## src/rtl/key_event_conditioner.sv

```systemverilog
// Push-button front end: synchronise, debounce and classify KEY[1:0] presses
// into single-cycle key0 / key1 / chord events used directly as clock enables.
module key_event_conditioner #(
  parameter int unsigned DEBOUNCE_CYCLES = 500_000,
  parameter int unsigned CHORD_CYCLES    = 2_500_000
) (
  input  logic       clk,
  input  logic       rst,
  input  logic [1:0] KEY,
  output logic [1:0] key_state,
  output logic       key0_pulse,
  output logic       key1_pulse,
  output logic       both_pulse
);

  localparam int unsigned CNT_W = $clog2(CHORD_CYCLES + 1);
  localparam logic [CNT_W-1:0] DB_LAST  = CNT_W'(DEBOUNCE_CYCLES - 1);
  localparam logic [CNT_W-1:0] WIN_LAST = CNT_W'(CHORD_CYCLES - 1);

  typedef enum logic [1:0] {
    IDLE     = 2'd0,
    ARMED    = 2'd1,
    CHORD    = 2'd2,
    WAIT_REL = 2'd3
  } state_t;

  logic [1:0]       r_sync1;
  logic [1:0]       r_sync2;
  logic [1:0]       w_pressed;
  logic [CNT_W-1:0] r_db_cnt [2];
  logic [1:0]       r_key_state;
  logic [1:0]       r_key_prev;
  logic [1:0]       w_rise;
  logic [1:0]       w_fall;
  logic             w_other_rise;
  logic             w_own_fall;

  state_t           r_state;
  logic             r_sel;
  logic [CNT_W-1:0] r_win;
  logic             r_key0_pulse;
  logic             r_key1_pulse;
  logic             r_both_pulse;

  // Two-flop synchroniser; pins idle high (released) out of reset
  always_ff @(posedge clk) begin
    if (rst) begin
      r_sync1 <= 2'b11;
      r_sync2 <= 2'b11;
    end else begin
      r_sync1 <= KEY;
      r_sync2 <= r_sync1;
    end
  end

  assign w_pressed = ~r_sync2;

  // Per-key debounce: a level change is accepted only after it holds steadily
  always_ff @(posedge clk) begin
    if (rst) begin
      r_key_state <= 2'b00;
      for (int k = 0; k < 2; k++) begin
        r_db_cnt[k] <= '0;
      end
    end else begin
      for (int k = 0; k < 2; k++) begin
        if (w_pressed[k] == r_key_state[k]) begin
          r_db_cnt[k] <= '0;
        end else if (r_db_cnt[k] == DB_LAST) begin
          r_key_state[k] <= ~r_key_state[k];
          r_db_cnt[k]    <= '0;
        end else begin
          r_db_cnt[k] <= r_db_cnt[k] + CNT_W'(1);
        end
      end
    end
  end

  // Previous debounced level for press/release edge detection
  always_ff @(posedge clk) begin
    if (rst) begin
      r_key_prev <= 2'b00;
    end else begin
      r_key_prev <= r_key_state;
    end
  end

  assign w_rise       = r_key_state & ~r_key_prev;
  assign w_fall       = ~r_key_state & r_key_prev;
  assign w_other_rise = w_rise[~r_sel];
  assign w_own_fall   = w_fall[r_sel];

  // Press classifier: tap, hold-timeout or chord, one event per episode
  always_ff @(posedge clk) begin
    if (rst) begin
      r_state      <= IDLE;
      r_sel        <= 1'b0;
      r_win        <= '0;
      r_key0_pulse <= 1'b0;
      r_key1_pulse <= 1'b0;
      r_both_pulse <= 1'b0;
    end else begin
      r_key0_pulse <= 1'b0;
      r_key1_pulse <= 1'b0;
      r_both_pulse <= 1'b0;
      case (r_state)
        IDLE: begin
          if (w_rise == 2'b11) begin
            r_both_pulse <= 1'b1;
            r_state      <= CHORD;
          end else if (w_rise[0]) begin
            r_sel   <= 1'b0;
            r_win   <= '0;
            r_state <= ARMED;
          end else if (w_rise[1]) begin
            r_sel   <= 1'b1;
            r_win   <= '0;
            r_state <= ARMED;
          end
        end
        ARMED: begin
          // Window counter saturates rather than wrapping
          if (r_win != WIN_LAST) begin
            r_win <= r_win + CNT_W'(1);
          end
          if (w_other_rise) begin
            r_both_pulse <= 1'b1;
            r_state      <= CHORD;
          end else if (w_own_fall) begin
            r_key0_pulse <= ~r_sel;
            r_key1_pulse <= r_sel;
            r_state      <= IDLE;
          end else if (r_win == WIN_LAST) begin
            r_key0_pulse <= ~r_sel;
            r_key1_pulse <= r_sel;
            r_state      <= WAIT_REL;
          end
        end
        CHORD, WAIT_REL: begin
          if (r_key_state == 2'b00) begin
            r_state <= IDLE;
          end
        end
        default: begin
          r_state <= IDLE;
        end
      endcase
    end
  end

  assign key_state  = r_key_state;
  assign key0_pulse = r_key0_pulse;
  assign key1_pulse = r_key1_pulse;
  assign both_pulse = r_both_pulse;

endmodule

```

## config.mk

```make
export PLATFORM = asap7
export DESIGN_NAME = key_event_conditioner
export DESIGN_NICKNAME = d
export VERILOG_FILES = /design/src/rtl/key_event_conditioner.sv
export SDC_FILE = /design/constraint.sdc
export NUM_CORES = 1
export LEC_CHECK = 0
export ABC_AREA = 0
export BUFFER_PORTS_ARGS = -buffer_cell BUFx4_ASAP7_75t_R
export CELL_PAD_IN_SITES_DETAIL_PLACEMENT = 0
export CELL_PAD_IN_SITES_GLOBAL_PLACEMENT = 1
export CORE_MARGIN = 1
export CORE_UTILIZATION = 48
export CORNER = BC
export DETAILED_ROUTE_END_ITERATION = 7
export PLACE_DENSITY = 0.83
export SETUP_SLACK_MARGIN = 40.0
export SLEW_MARGIN = 10
export SYNTH_ARGS = -nofsm -noshare
export SYNTH_HDL_FRONTEND = slang
export SYNTH_SLANG_ARGS = --single-unit
```

## constraint.sdc

```tcl
# times in ps, capacitances in fF
create_clock -name clk -period 280 [get_ports clk]
set_input_delay 84 -clock clk [delete_from_list [all_inputs] [get_ports clk]]
set_output_delay 84 -clock clk [all_outputs]
set_load 10 [all_outputs]
```

# Word-level counts from Yosys, hierarchy flattened
# Memories as Yosys holds them, arrays and structs flattened.
# Cells that the tools add are included.
word_totals:
  latchBits: 0
  reg_bits: 36
  n_memories: 1
  ram_bits: 44
  rom_bits: 0
  wordCells: 118
memory_table:
  columns: ["name", "words", "word_bits", "read_ports", "rd_ports_with_merged_regs", "wr", "line", "rtl"]
  rows:
  - ["r_db_cnt", 2, 22, 2, 0, 2, "30", "logic [CNT_W-1:0] r_db_cnt [2];"]
op_classes:
  muxes: 56
  n_bitwise: 18
  addsub: 3
  shift: 0
  n_lt_le_gt_ge: 2
  n_div: 0
  mul: 0
  n_eq_ne: 16
  n_reduce_logical: 11
ops:
  columns: ["op", "count"]
  rows:
  - ["22-bit 2-to-1 mux", 10]
  - ["22-bit by 1-bit adder with 22-bit output (second input constant)", 3]
  - ["22-bit by 19-bit == test with 1-bit output (second input constant)", 2]
  - ["22-bit case mux with 2 select lines", 1]
  - ["1-bit 2-to-1 mux", 36]
  - ["22-bit == test (second input constant)", 1]
  - ["22-bit inequality test (second input constant)", 1]
  - ["2-bit 2-to-1 mux", 7]
  - ["4-bit inequality test (second input constant)", 2]
  - ["1-bit NOT", 7]
  - ["2-bit == test (second input constant)", 3]
  - ["2-bit inequality test (second input constant)", 3]
  - ["2-bit NOT", 3]
  - ["1-bit OR", 6]
  - ["2-bit case mux with 3 select lines", 1]
  - ["3-bit AND reduction", 2]
  - ["2-bit AND", 2]
  - ["2-bit zero test", 2]
  - ["1-bit by 2-bit less-than comparator with 1-bit output (second input constant)", 2]
  - ["2-bit AND reduction", 2]
  - ["4-bit AND reduction", 1]
  - ["2-bit nonzero test", 2]
  - ["3-bit inequality test (second input constant)", 1]
  - ["3-bit OR reduction", 1]
  - ["4 further kinds", 5]

# Logic depth before layout (Yosys ltp)
# Gate-level depths: netlist of run 1.
depth:
  word_depth: 8
  mapped_depth: 8
  ltp_nobuf: 6

# Least setup slack after synthesis of run 1
# Ideal clock, no wire load.
synth_path:
  path_type: "reg2reg"
  from: "memory r_db_cnt[0][0] in the netlist's numbering"
  to: "memory r_db_cnt[0][17] in the netlist's numbering"
  path_stages_with_launch: 7
  required_ps: 265.1
  path_buffers: 0
  setup_ps: 14.9
  slack_ps: 33.3
  t_arrival_ps: 231.8
  path_cell_list: "DFFHQNx1 -> OR5x1 -> OR4x1 -> OR4x1 -> OR3x1 -> XOR2x2 -> AND2x4"
synth_lines:
  columns: ["element", "line"]
  rows:
  - ["start: declaration", "30"]

# Final worst setup path of run 1
layout_path:
  from: "register r_win[1]"
  to: "register r_win[6]"
layout_between:
  elab_chain_len: 3
  elab_cells_between_ends: 6
layout_rtl:
  columns: ["element", "line", "rtl"]
  rows:
  - ["start: declaration", "40", "logic [CNT_W-1:0] r_win;"]
  - ["start signal: assignment", "124", "r_win <= r_win + CNT_W'(1);"]
  - ["22-bit by 1-bit adder with 22-bit output / 22-bit inequality test (equally long branches)", "124, 123", null]
  - ["22-bit 2-to-1 mux / 2-bit inequality test (equally long branches)", null, null]
  - ["22-bit case mux with 2 select lines / 4-bit AND reduction (equally long branches)", null, null]
# Parallel ways exist; a longest one is shown, timed or not. The select of a mux whose other input is x is not followed.
# A chain may end at the register's enable or synchronous reset.

==> results of run 1 <==
-- registers in the layout, summed over array words and instances, names as in the netlist --
name and flops:
key0_pulse 1, both_pulse 1, key1_pulse 1, r_db_cnt 44
r_state 2, r_key_prev 2, key_state 2, r_sync1 2
r_sync2 2, r_win 22, r_sel 1
-- final cells by class --
class	instances	area, um^2	area share [%]
Multi-Input combinational cell	287	29.1	47.2
Clock buffer	13	2.10	3.41
Clock inverter	2	0.175	0.284
Timing Repair Buffer	32	2.97	4.83
Tap cell	78	2.27	3.69
Sequential cell	80	23.3	37.9
Inverter	37	1.62	2.63
-- Yosys cell counts (all sizes together) --
cell and number:
AND2 20, OR5 9, BUF 13, XOR2 12, NOR2 13, INV 37
OA211 6, OA31 1, OAI21 19, AO21 15, NOR3 4, OAI22 3
OR2 20, NAND2 36, OA21 15, OR3 29, AO32 2, AND4 8
AND3 38, DFFHQN 80, AO22 2, OR4 19, AO221 3, AND5 2
AOI21 11
-- worst min path at each step --
stage | slack, ps | cells past startpoint | end | from
3_3_place_gp | 31 | 1 | r_sync2[1]$_SDFF_PP1_ | r_sync1[1]$_SDFF_PP1_
4_1_cts | 30 | 1 | r_sync2[1]$_SDFF_PP1_ | r_sync1[1]$_SDFF_PP1_
6_report | 29 | 1 | r_sync2[1]$_SDFF_PP1_ | r_sync1[1]$_SDFF_PP1_
5_1_grt | 31 | 1 | r_sync2[1]$_SDFF_PP1_ | r_sync1[1]$_SDFF_PP1_
3_5_place_dp | 31 | 1 | r_sync2[0]$_SDFF_PP1_ | r_sync1[0]$_SDFF_PP1_
2_1_floorplan | 30 | 1 | r_sync2[0]$_SDFF_PP1_ | r_sync1[0]$_SDFF_PP1_
-- power breakdown --
group	total, mW	internal (mW)	switching, mW
clock	0.359	0.205	0.155
sequential	0.430	0.429	0.000719
combinational	0.0176	0.00800	0.00958
total	0.807	0.642	0.165
-- through the flow --
| stage | cell area, um^2 | util (%) |
|---|---|---|
| after detailed placement | 57.8 | 51.4 |
| final | 61.6 | 54.7 |
| after global routing | 61.6 | 54.7 |
| after CTS | 60.6 | 53.8 |
| after global placement | 57.8 | 51.4 |
| after floorplan | 55.2 | - |
-- worst max-delay path: stages (launching register included) --
cell and delay (ps):
DFFHQNx1 48, OR3x1 36, OR5x1 37, OR4x2 40, AO21x2 35, OA21x2 23
OAI22x1 9
-- kinds of logic after synthesis --
family          Yosys count
flops                    80
simple gates            198
buf+inv                  50
compound gates           77
xor+xnor                 12
-- layer usage --
layer,up-vias,track usage [%],wire length (um)
M7,-,0,0
M2,1986,16.7,395
M6,0,0,0
M5,0,2.50,17
M1,1520,-,-
M3,130,12.9,422
M4,15,1.51,50
-- repair_timing --
action	4_1_cts	5_1_grt
setup buffers	5	11
resized for setup	1	2
pin swaps	3	1
setup endpoints to repair	19	17
endpoints found under the hold margin	0	0
==> impl_metrics.env, run 1 <==
export IMPL_layout_commonest_cell="DFFHQNx1"
export IMPL_rsz0062_at_grt="yes"
export IMPL_drv_slew=0
export IMPL_fmax_mhz=4120
export IMPL_criticalPathCategory="flop to flop"
export IMPL_yosys_area_share_simple_pct=33.5
export IMPL_critPathLaunchType="flop"
export IMPL_slew_headroom_pct=64.8
export IMPL_num_rows=39
export IMPL_globalplace_congestion=0.544
export IMPL_reg2reg_depth=6
export IMPL_ant_nets=0
export IMPL_syn_num_nets=421
export IMPL_drc=0
export IMPL_avgSynthCellArea_um2=0.132
export IMPL_layout_nets=451
export IMPL_overflow=0
export IMPL_layoutNonFillerInstCount=529
export IMPL_synth_comb_area_leader="simple AND/OR/NAND/NOR gates"
export IMPL_grt_pass1_vias=3349
export IMPL_first_iter_violations=66
export IMPL_min_period_over_period_pct=86.6
export IMPL_crit_start="r_win[1]$_SDFFE_PP0P_"
export IMPL_hp_class="flop to flop"
export IMPL_status="completed"
export IMPL_die_w_um=12.7
export IMPL_antenna_cells=0
export IMPL_cts_buffer_depth=2
export IMPL_grt_pass1_wl_um=1480
export IMPL_required_ps=316
export IMPL_cts_hold_buf=0
export IMPL_worstMarginPinSlew_ps=113
export IMPL_clk_latency_ps=48
export IMPL_numCtsBuffers=9
export IMPL_drive_gt1_share_pct=28.2
export IMPL_min_period_ps=243
export IMPL_ys_top_cells_by_area="DFFHQNx1, AND3x1, NAND2x1, OR3x1, OAI21x1"
export IMPL_cp_arrival_ps=279
export IMPL_dpl_cell_count=498
export IMPL_hpwl_um=614
export IMPL_ir_drop_mv=6.93
export IMPL_drv_cap=0
export IMPL_drt_total_wl_um=885
export IMPL_route_vias_total=3651
export IMPL_area_growth_pct=11.6
export IMPL_cp_end_kind="flop"
export IMPL_nFillCells=575
export IMPL_hold_viol=0
export IMPL_cts_tree="done"
export IMPL_clk_pin_slew_ps=19
export IMPL_synth_xor_area_share_pct=3.49
export IMPL_netlist_instances=417
export IMPL_fin_skew_ps=3.02
export IMPL_r2r_slack_ps=37
export IMPL_synthAdderAreaFrac_pct=0
export IMPL_crit_end="r_win[6]$_SDFFE_PP0P_"
export IMPL_first_pass_iters=4
export IMPL_fin_ws_ps=37.4
export IMPL_io_pins=9
export IMPL_viasPerCell=6.90
export IMPL_syn_area_um2=55.1
export IMPL_synth_compound_area_share_pct=15.7
export IMPL_synth_seq_area_share_pct=42.3
export IMPL_io_buffers=8
export IMPL_h_tree_depth=3
export IMPL_grt_max_degree=22
export IMPL_p_leak_nw=40.4
export IMPL_cts_root_buf="BUFx4"
export IMPL_finalSetupViolCount=0
export IMPL_layout_common_cells="DFFHQNx1, INVx1, AND3x1"
export IMPL_power_density_nw_per_um2=13100
export IMPL_die_h_um=12.7
export IMPL_worst_hold_slack_ps=29.0
export IMPL_die_area_um2=162
export IMPL_rr_endpoint="r_win[6]$_SDFFE_PP0P_"
export IMPL_cts_sinks=80
export IMPL_wl_per_cell_um=1.67
export IMPL_yosysUniqueCellTypes=29
export IMPL_rr_startpoint="r_win[1]$_SDFFE_PP0P_"
export IMPL_ys_ff_latch=80
export IMPL_synth_largest_area_cell="DFFHQNx1"
export IMPL_post_place_ws_ps=23.5
export IMPL_initial_core_util_pct=49.0
export IMPL_grt_use_total_pct=6.83
export IMPL_fin_setup_tns_ps=0
export IMPL_ys_warn_count=1
export IMPL_path_max_fanout=11
export IMPL_core_um2=113
export IMPL_p_total_mw=0.807
export IMPL_yosys_area_top_type_share_pct=42.3
Note: power is estimated with default switching activity, not from simulation.
==> run 2: changes to the inputs <==
Settings changed: BUFFER_PORTS_ARGS -buffer_cell BUFx4_ASAP7_75t_R to -buffer_cell BUFx2_ASAP7_75t_R.
==> run 2 against run 1 <==
Against the previous run: sequential share of layout area about the same; core utilization grew 0.14 points; sequential power barely moved; critical endpoint is now r_win[4]$_SDFFE_PP0P_; largest power group unchanged.
==> impl_metrics.env, run 2 (synthesis results as in run 1) <==
export IMPL_layout_common_cells="DFFHQNx1, INVx1, AND3x1"
export IMPL_fmax_mhz=4260
export IMPL_grt_pass1_vias=3442
export IMPL_core_um2=113
export IMPL_area_growth_pct=11.9
export IMPL_cts_root_buf="BUFx4"
export IMPL_die_area_um2=162
export IMPL_fin_skew_ps=3.68
export IMPL_globalplace_congestion=0.553
export IMPL_cp_arrival_ps=271
export IMPL_worst_hold_slack_ps=31.2
export IMPL_ir_drop_mv=7.59
export IMPL_crit_chain="OR4x1 > OR5x1 > OR4x2 > AO21x2 > BUFx6f > OA21x2 > OAI22x1"
export IMPL_reg_top3="r_db_cnt: 44 flops, r_win: 22 flops"
export IMPL_num_rows=39
export IMPL_rsz0062_at_grt="no"
export IMPL_antenna_cells=0
export IMPL_drt_total_wl_um=887
export IMPL_die_h_um=12.7
export IMPL_min_period_ps=235
export IMPL_layout_commonest_cell="DFFHQNx1"
export IMPL_cp_slowest_stage_delay_ps=50
export IMPL_first_pass_iters=2
export IMPL_p_leak_nw=40.3
export IMPL_crit_family="simple AND/OR/NAND/NOR gates"
export IMPL_slew_headroom_pct=66.9
export IMPL_drc=0
export IMPL_m2Wirelength_um=384
export IMPL_clk_pin_slew_ps=19
export IMPL_largest_register_ff_count=44
export IMPL_drive_gt1_share_pct=30.2
export IMPL_route_vias_total=3737
export IMPL_clk_latency_ps=48
export IMPL_numCtsBuffers=9
export IMPL_first_iter_violations=93
export IMPL_path_buf_inv=1
export IMPL_worstMarginPinSlew_ps=106
export IMPL_grt_pass1_wl_um=1520
export IMPL_criticalPathCategory="flop to flop"
export IMPL_io_pins=9
export IMPL_io_buffers=8
export IMPL_die_w_um=12.7
export IMPL_min_period_over_period_pct=83.8
export IMPL_ant_nets=0
export IMPL_initial_core_util_pct=49.0
export IMPL_drv_cap=0
export IMPL_hpwl_um=616
export IMPL_overflow=0
export IMPL_layout_nets=453
export IMPL_nFillCells=602
export IMPL_cts_buffer_depth=2
export IMPL_hp_class="flop to flop"
export IMPL_power_density_nw_per_um2=12800
export IMPL_regMostFlops="r_db_cnt"
export IMPL_grt_max_degree=22
export IMPL_wl_per_cell_um=1.67
export IMPL_r2r_slack_ps=45
export IMPL_grt_use_total_pct=6.96
export IMPL_wl_m3_um=432
export IMPL_viasPerCell=7.02
export IMPL_hold_viol=0
export IMPL_status="completed"
export IMPL_dr_wl_m4_um=55
export IMPL_cts_tree="done"
export IMPL_fin_setup_tns_ps=0
export IMPL_finalSetupViolCount=0
export IMPL_cts_sinks=80
export IMPL_h_tree_depth=3
export IMPL_worst_path_max_delay_cell="DFFHQNx2"
export IMPL_cp_end_kind="flop"
export IMPL_critPathLaunchType="flop"
export IMPL_drv_slew=0
export IMPL_required_ps=316
export IMPL_path_max_fanout=6
==> run 2: path summary, 6_finish.rpt <==
check / startpoint / end / cells past startpoint
worst max-delay path: r_win[10]$_SDFFE_PP0P_ / r_win[4]$_SDFFE_PP0P_ / 7
worst min-delay path: r_sync1[1]$_SDFF_PP1_ / r_sync2[1]$_SDFF_PP1_ / 1
worst max register to register: r_win[10]$_SDFFE_PP0P_ / r_win[4]$_SDFFE_PP0P_ / 7
worst min register to register: r_sync1[1]$_SDFF_PP1_ / r_sync2[1]$_SDFF_PP1_ / 1
==> run 2: final cells by class <==
cell class	instances	area [um^2]	area share, %
sequential	80	23.4	37.9
timing repair buffer	34	2.95	4.77
multi-input combinational	287	29.3	47.5
clock inverter	3	0.219	0.354
clock buffer	13	1.94	3.14
tap	78	2.27	3.69
inverter	37	1.62	2.62
==> run 2: what timing repair did <==
action,CTS,global route
endpoints found under the hold margin,0,0
pin swaps,1,4
endpoints found under the setup margin,19,22
hold buffers,0,0
gates resized for setup,2,8
setup buffers,3,15
==> run 2: per-layer routing <==
metal | track usage, % | part of all wire, %
M3 | 13.0 | 49
M4 | 2.10 | 6.2
M6 | 0 | 0
M5 | 2.02 | 1.6
M2 | 17.1 | 43
M7 | 0 | 0
==> run 2: per-stage QoR <==
step	utilization (%)	setup slack (ps)	power [mW]	cell area [um^2]	cells
6_report	54.8	45.5	0.790	61.7	532
2_1_floorplan	-	33.3	0.461	55.2	417
3_3_place_gp	51.1	29.1	0.463	57.5	498
4_1_cts	53.3	35.6	0.791	60.0	517
3_5_place_dp	51.1	25.3	0.463	57.5	498
5_1_grt	54.8	40.2	0.808	61.7	532
==> run 2: where the power goes <==
group | switching, mW | total [mW] | internal (mW) | leakage (nW)
Sequential | 0.000882 | 0.430 | 0.429 | 13.3
Clock | 0.155 | 0.341 | 0.186 | 1.83
Combinational | 0.0101 | 0.0189 | 0.00875 | 25.2
==> run 3: changes to the inputs <==
Settings changed: ABC_AREA 0 to 1, CORE_UTILIZATION 48 to 45.
Clock period 280 ps to 190 ps, I/O delays scaled along.
==> run 3 against run 2 <==
Against the previous run: the run now ends with setup timing unresolved; global-route usage is 0.87 points higher; sequential cell count stayed put; count of clock-buffer cells in the layout is 1 higher; core utilization is 4.1 points higher; sequential share of layout area is 12 points lower; routed wire length is 46% higher; synthesized cell count is 39% higher; clock skew is 0.42 ps lower; area after synthesis is 28% higher; register-to-register slack worse by 53 ps; critical path type unchanged; critical endpoint is now r_win[19]$_SDFFE_PP0P_; largest cell class unchanged.
==> impl_metrics.env, run 3 <==
export IMPL_core_um2=155
export IMPL_post_place_ws_ps=-0.534
export IMPL_antenna_cells=0
export IMPL_yosysMostFrequentCell="NAND2x1"
export IMPL_finalSetupViolCount=18
export IMPL_whs_endpoint="r_sync1[1]$_SDFF_PP1_"
export IMPL_reg2reg_depth=11
export IMPL_slew_headroom_pct=74.4
export IMPL_h_tree_depth=3
export IMPL_drc=0
export IMPL_worstHoldPathCells=2
export IMPL_layout_commonest_cell="BUFx3"
export IMPL_critPathLaunchType="flop"
export IMPL_syn_num_nets=585
export IMPL_globalplace_congestion=0.557
export IMPL_synth_largest_area_cell="DFFHQNx1"
export IMPL_status="complete, but fails checks"
export IMPL_initial_core_util_pct=45.4
export IMPL_failed_checks="setup timing"
export IMPL_regMostFlops="r_db_cnt"
export IMPL_async_flop_share_pct=0
export IMPL_grt_use_total_pct=7.83
export IMPL_reg_top3="r_db_cnt: 44 flops, r_win: 22 flops"
export IMPL_rr_endpoint="r_win[19]$_SDFFE_PP0P_"
export IMPL_p_leak_nw=69.6
export IMPL_synthTopCellsByCount="NAND2x1, NOR2x1, DFFHQNx1, INVx1, AOI21x1"
export IMPL_layout_common_cells="BUFx3, NAND2x1, INVx1, DFFHQNx1, NOR2x1"
export IMPL_synth_seq_area_share_pct=33.1
export IMPL_die_area_um2=210
export IMPL_yosysUniqueCellTypes=31
export IMPL_hp_class="input port to flop"
export IMPL_fin_skew_ps=3.26
export IMPL_cp_end_kind="flop"
export IMPL_wl_per_cell_um=1.61
export IMPL_ys_warn_count=1
export IMPL_io_pins=9
export IMPL_power_density_nw_per_um2=15500
export IMPL_drt_total_wl_um=1300
export IMPL_ir_drop_mv=6.63
export IMPL_fmax_mhz=5070
export IMPL_rsz0062_at_grt="yes"
export IMPL_rr_startpoint="key_state[0]$_SDFFE_PP0P_"
export IMPL_first_pass_iters=4
export IMPL_required_ps=225
export IMPL_drv_slew=0
export IMPL_drive_gt1_share_pct=39.9
export IMPL_worstMarginPinSlew_ps=81.9
export IMPL_ant_nets=0
export IMPL_grt_max_degree=25
export IMPL_route_vias_total=4982
export IMPL_clk_pin_slew_ps=19
export IMPL_cp_arrival_ps=232
export IMPL_fin_setup_tns_ps=-69.7
export IMPL_num_rows=46
export IMPL_worst_hold_slack_ps=21.4
export IMPL_yosys_area_top_type_share_pct=33.1
export IMPL_numCtsBuffers=9
export IMPL_fin_ws_ps=-7.18
export IMPL_placed_cell_area_um2=78.6
export IMPL_hpwl_um=904
export IMPL_first_iter_violations=62
export IMPL_drv_cap=0
export IMPL_cts_root_buf="BUFx4"
export IMPL_cts_buffer_depth=2
export IMPL_grt_pass1_vias=4895
export IMPL_io_buffers=8
export IMPL_area_growth_pct=29.6
export IMPL_r2r_slack_ps=-7
export IMPL_syn_area_um2=70.4
export IMPL_clk_latency_ps=49
export IMPL_cts_tree="done"
export IMPL_min_period_ps=197
export IMPL_ys_top_cells_by_area="DFFHQNx1, NAND2x1, NOR2x1, AOI21x1, NAND3x1"
export IMPL_nFillCells=747
export IMPL_viasPerCell=6.20
export IMPL_hp_start="KEY[1]"
export IMPL_netlist_instances=581
export IMPL_largest_register_ff_count=44
export IMPL_avgSynthCellArea_um2=0.121
export IMPL_synth_ff_type="DFFHQNx1"
export IMPL_min_period_over_period_pct=104
export IMPL_layout_nets=711
export IMPL_die_h_um=14.5
export IMPL_overflow=0
export IMPL_die_w_um=14.5
export IMPL_criticalPathCategory="flop to flop"
export IMPL_grt_pass1_wl_um=2170
export IMPL_hold_viol=0
export IMPL_ys_ff_latch=80
export IMPL_cts_sinks=80
export IMPL_path_max_fanout=6
export IMPL_fin_area_um2=91.2
[run 3: cell count changes after synthesis, sizes merged, moves of 6 or more]
cell,previous run,this run
OA21,15,9
OR3,29,1
OR5,9,0
INV,37,83
NOR2,13,87
OR4,19,11
NAND2,36,113
NAND3,0,24
OR2,20,4
AOI21,11,39
[run 3: repair_timing]
| item | 4_1_cts | 5_1_grt |
|---|---|---|
| pin swaps | 51 | 43 |
| resized for setup | 84 | 17 |
| setup endpoints to repair | 76 | 77 |
| cloned | 5 | 0 |
| hold buffers | 0 | 0 |
| setup buffers | 42 | 18 |
[run 3: final cells by class]
class	count	area [um^2]	area share, %
multi-input cells	403	45.3	49.7
flip-flops and latches	80	23.5	25.7
repair buffers	130	13.5	14.8
inverters	83	4.01	4.40
well taps	92	2.68	2.94
clock buffers	14	2.01	2.21
clock inverters	2	0.190	0.208
[run 3: routing by layer]
metal	up-vias	GRT usage (%)	wire length, um
M1	2084	-	-
M2	2726	17.1	513
M3	152	16.8	690
M4	20	2.51	74
M5	0	1.32	17
M6	0	0	0
M7	-	0	0
[run 3: kinds of logic (layout without fill, tap and decap cells)]
kind of cell / Yosys count / after routing / synth area share (%)
buf+inv: 99 / 229 / 7.52
compound gates: 80 / 81 / 12.5
simple gates: 304 / 304 / 42.8
flops: 80 / 80 / 33.1
xor+xnor: 18 / 18 / 4.10
[run 3: worst max-delay path, cell delays in order, from the launching register on]
cell      delay, ps
DFFHQNx2         51
INVx6             7
NAND2x2          13
NAND2x1           9
OR2x2            21
NAND2x2          11
INVx2             6
OAI21x1           9
BUFx6f           18
BUFx12f          14
NAND2x2           7
AOI21x1           8
[run 3: worst max path at each step]
stage / start / end / slack, ps / cells after the start
floorplan: key_state[0]$_SDFFE_PP0P_ / r_win[12]$_SDFFE_PP0P_ / -13 / 10
global placement: key_state[0]$_SDFFE_PP0P_ / r_db_cnt[0][15]$_SDFF_PN0_ / 2 / 7
detailed placement: key_state[0]$_SDFFE_PP0P_ / r_db_cnt[0][17]$_SDFF_PN0_ / -0.5 / 7
CTS: key_state[0]$_SDFFE_PP0P_ / key_state[0] / -6 / 3
global route: key_state[0]$_SDFFE_PP0P_ / r_win[19]$_SDFFE_PP0P_ / -14 / 11
finish: key_state[0]$_SDFFE_PP0P_ / r_win[19]$_SDFFE_PP0P_ / -7 / 11
[run 3: power by group]
part           internal [mW]  total (mW)  switching [mW]
clock                  0.280       0.518           0.238
sequential             0.640       0.646         0.00527
combinational          0.102       0.248           0.146
total                   1.02        1.41           0.390
[run 3: stage by stage]
step                      utilization (%)  cells  total power [mW]
after floorplan                         -    581             0.820
after global placement               50.8    723             0.847
after detailed placement             50.8    723             0.848
after CTS                            57.4    786              1.42
after global routing                 58.9    804              1.44
final                                58.9    804              1.41
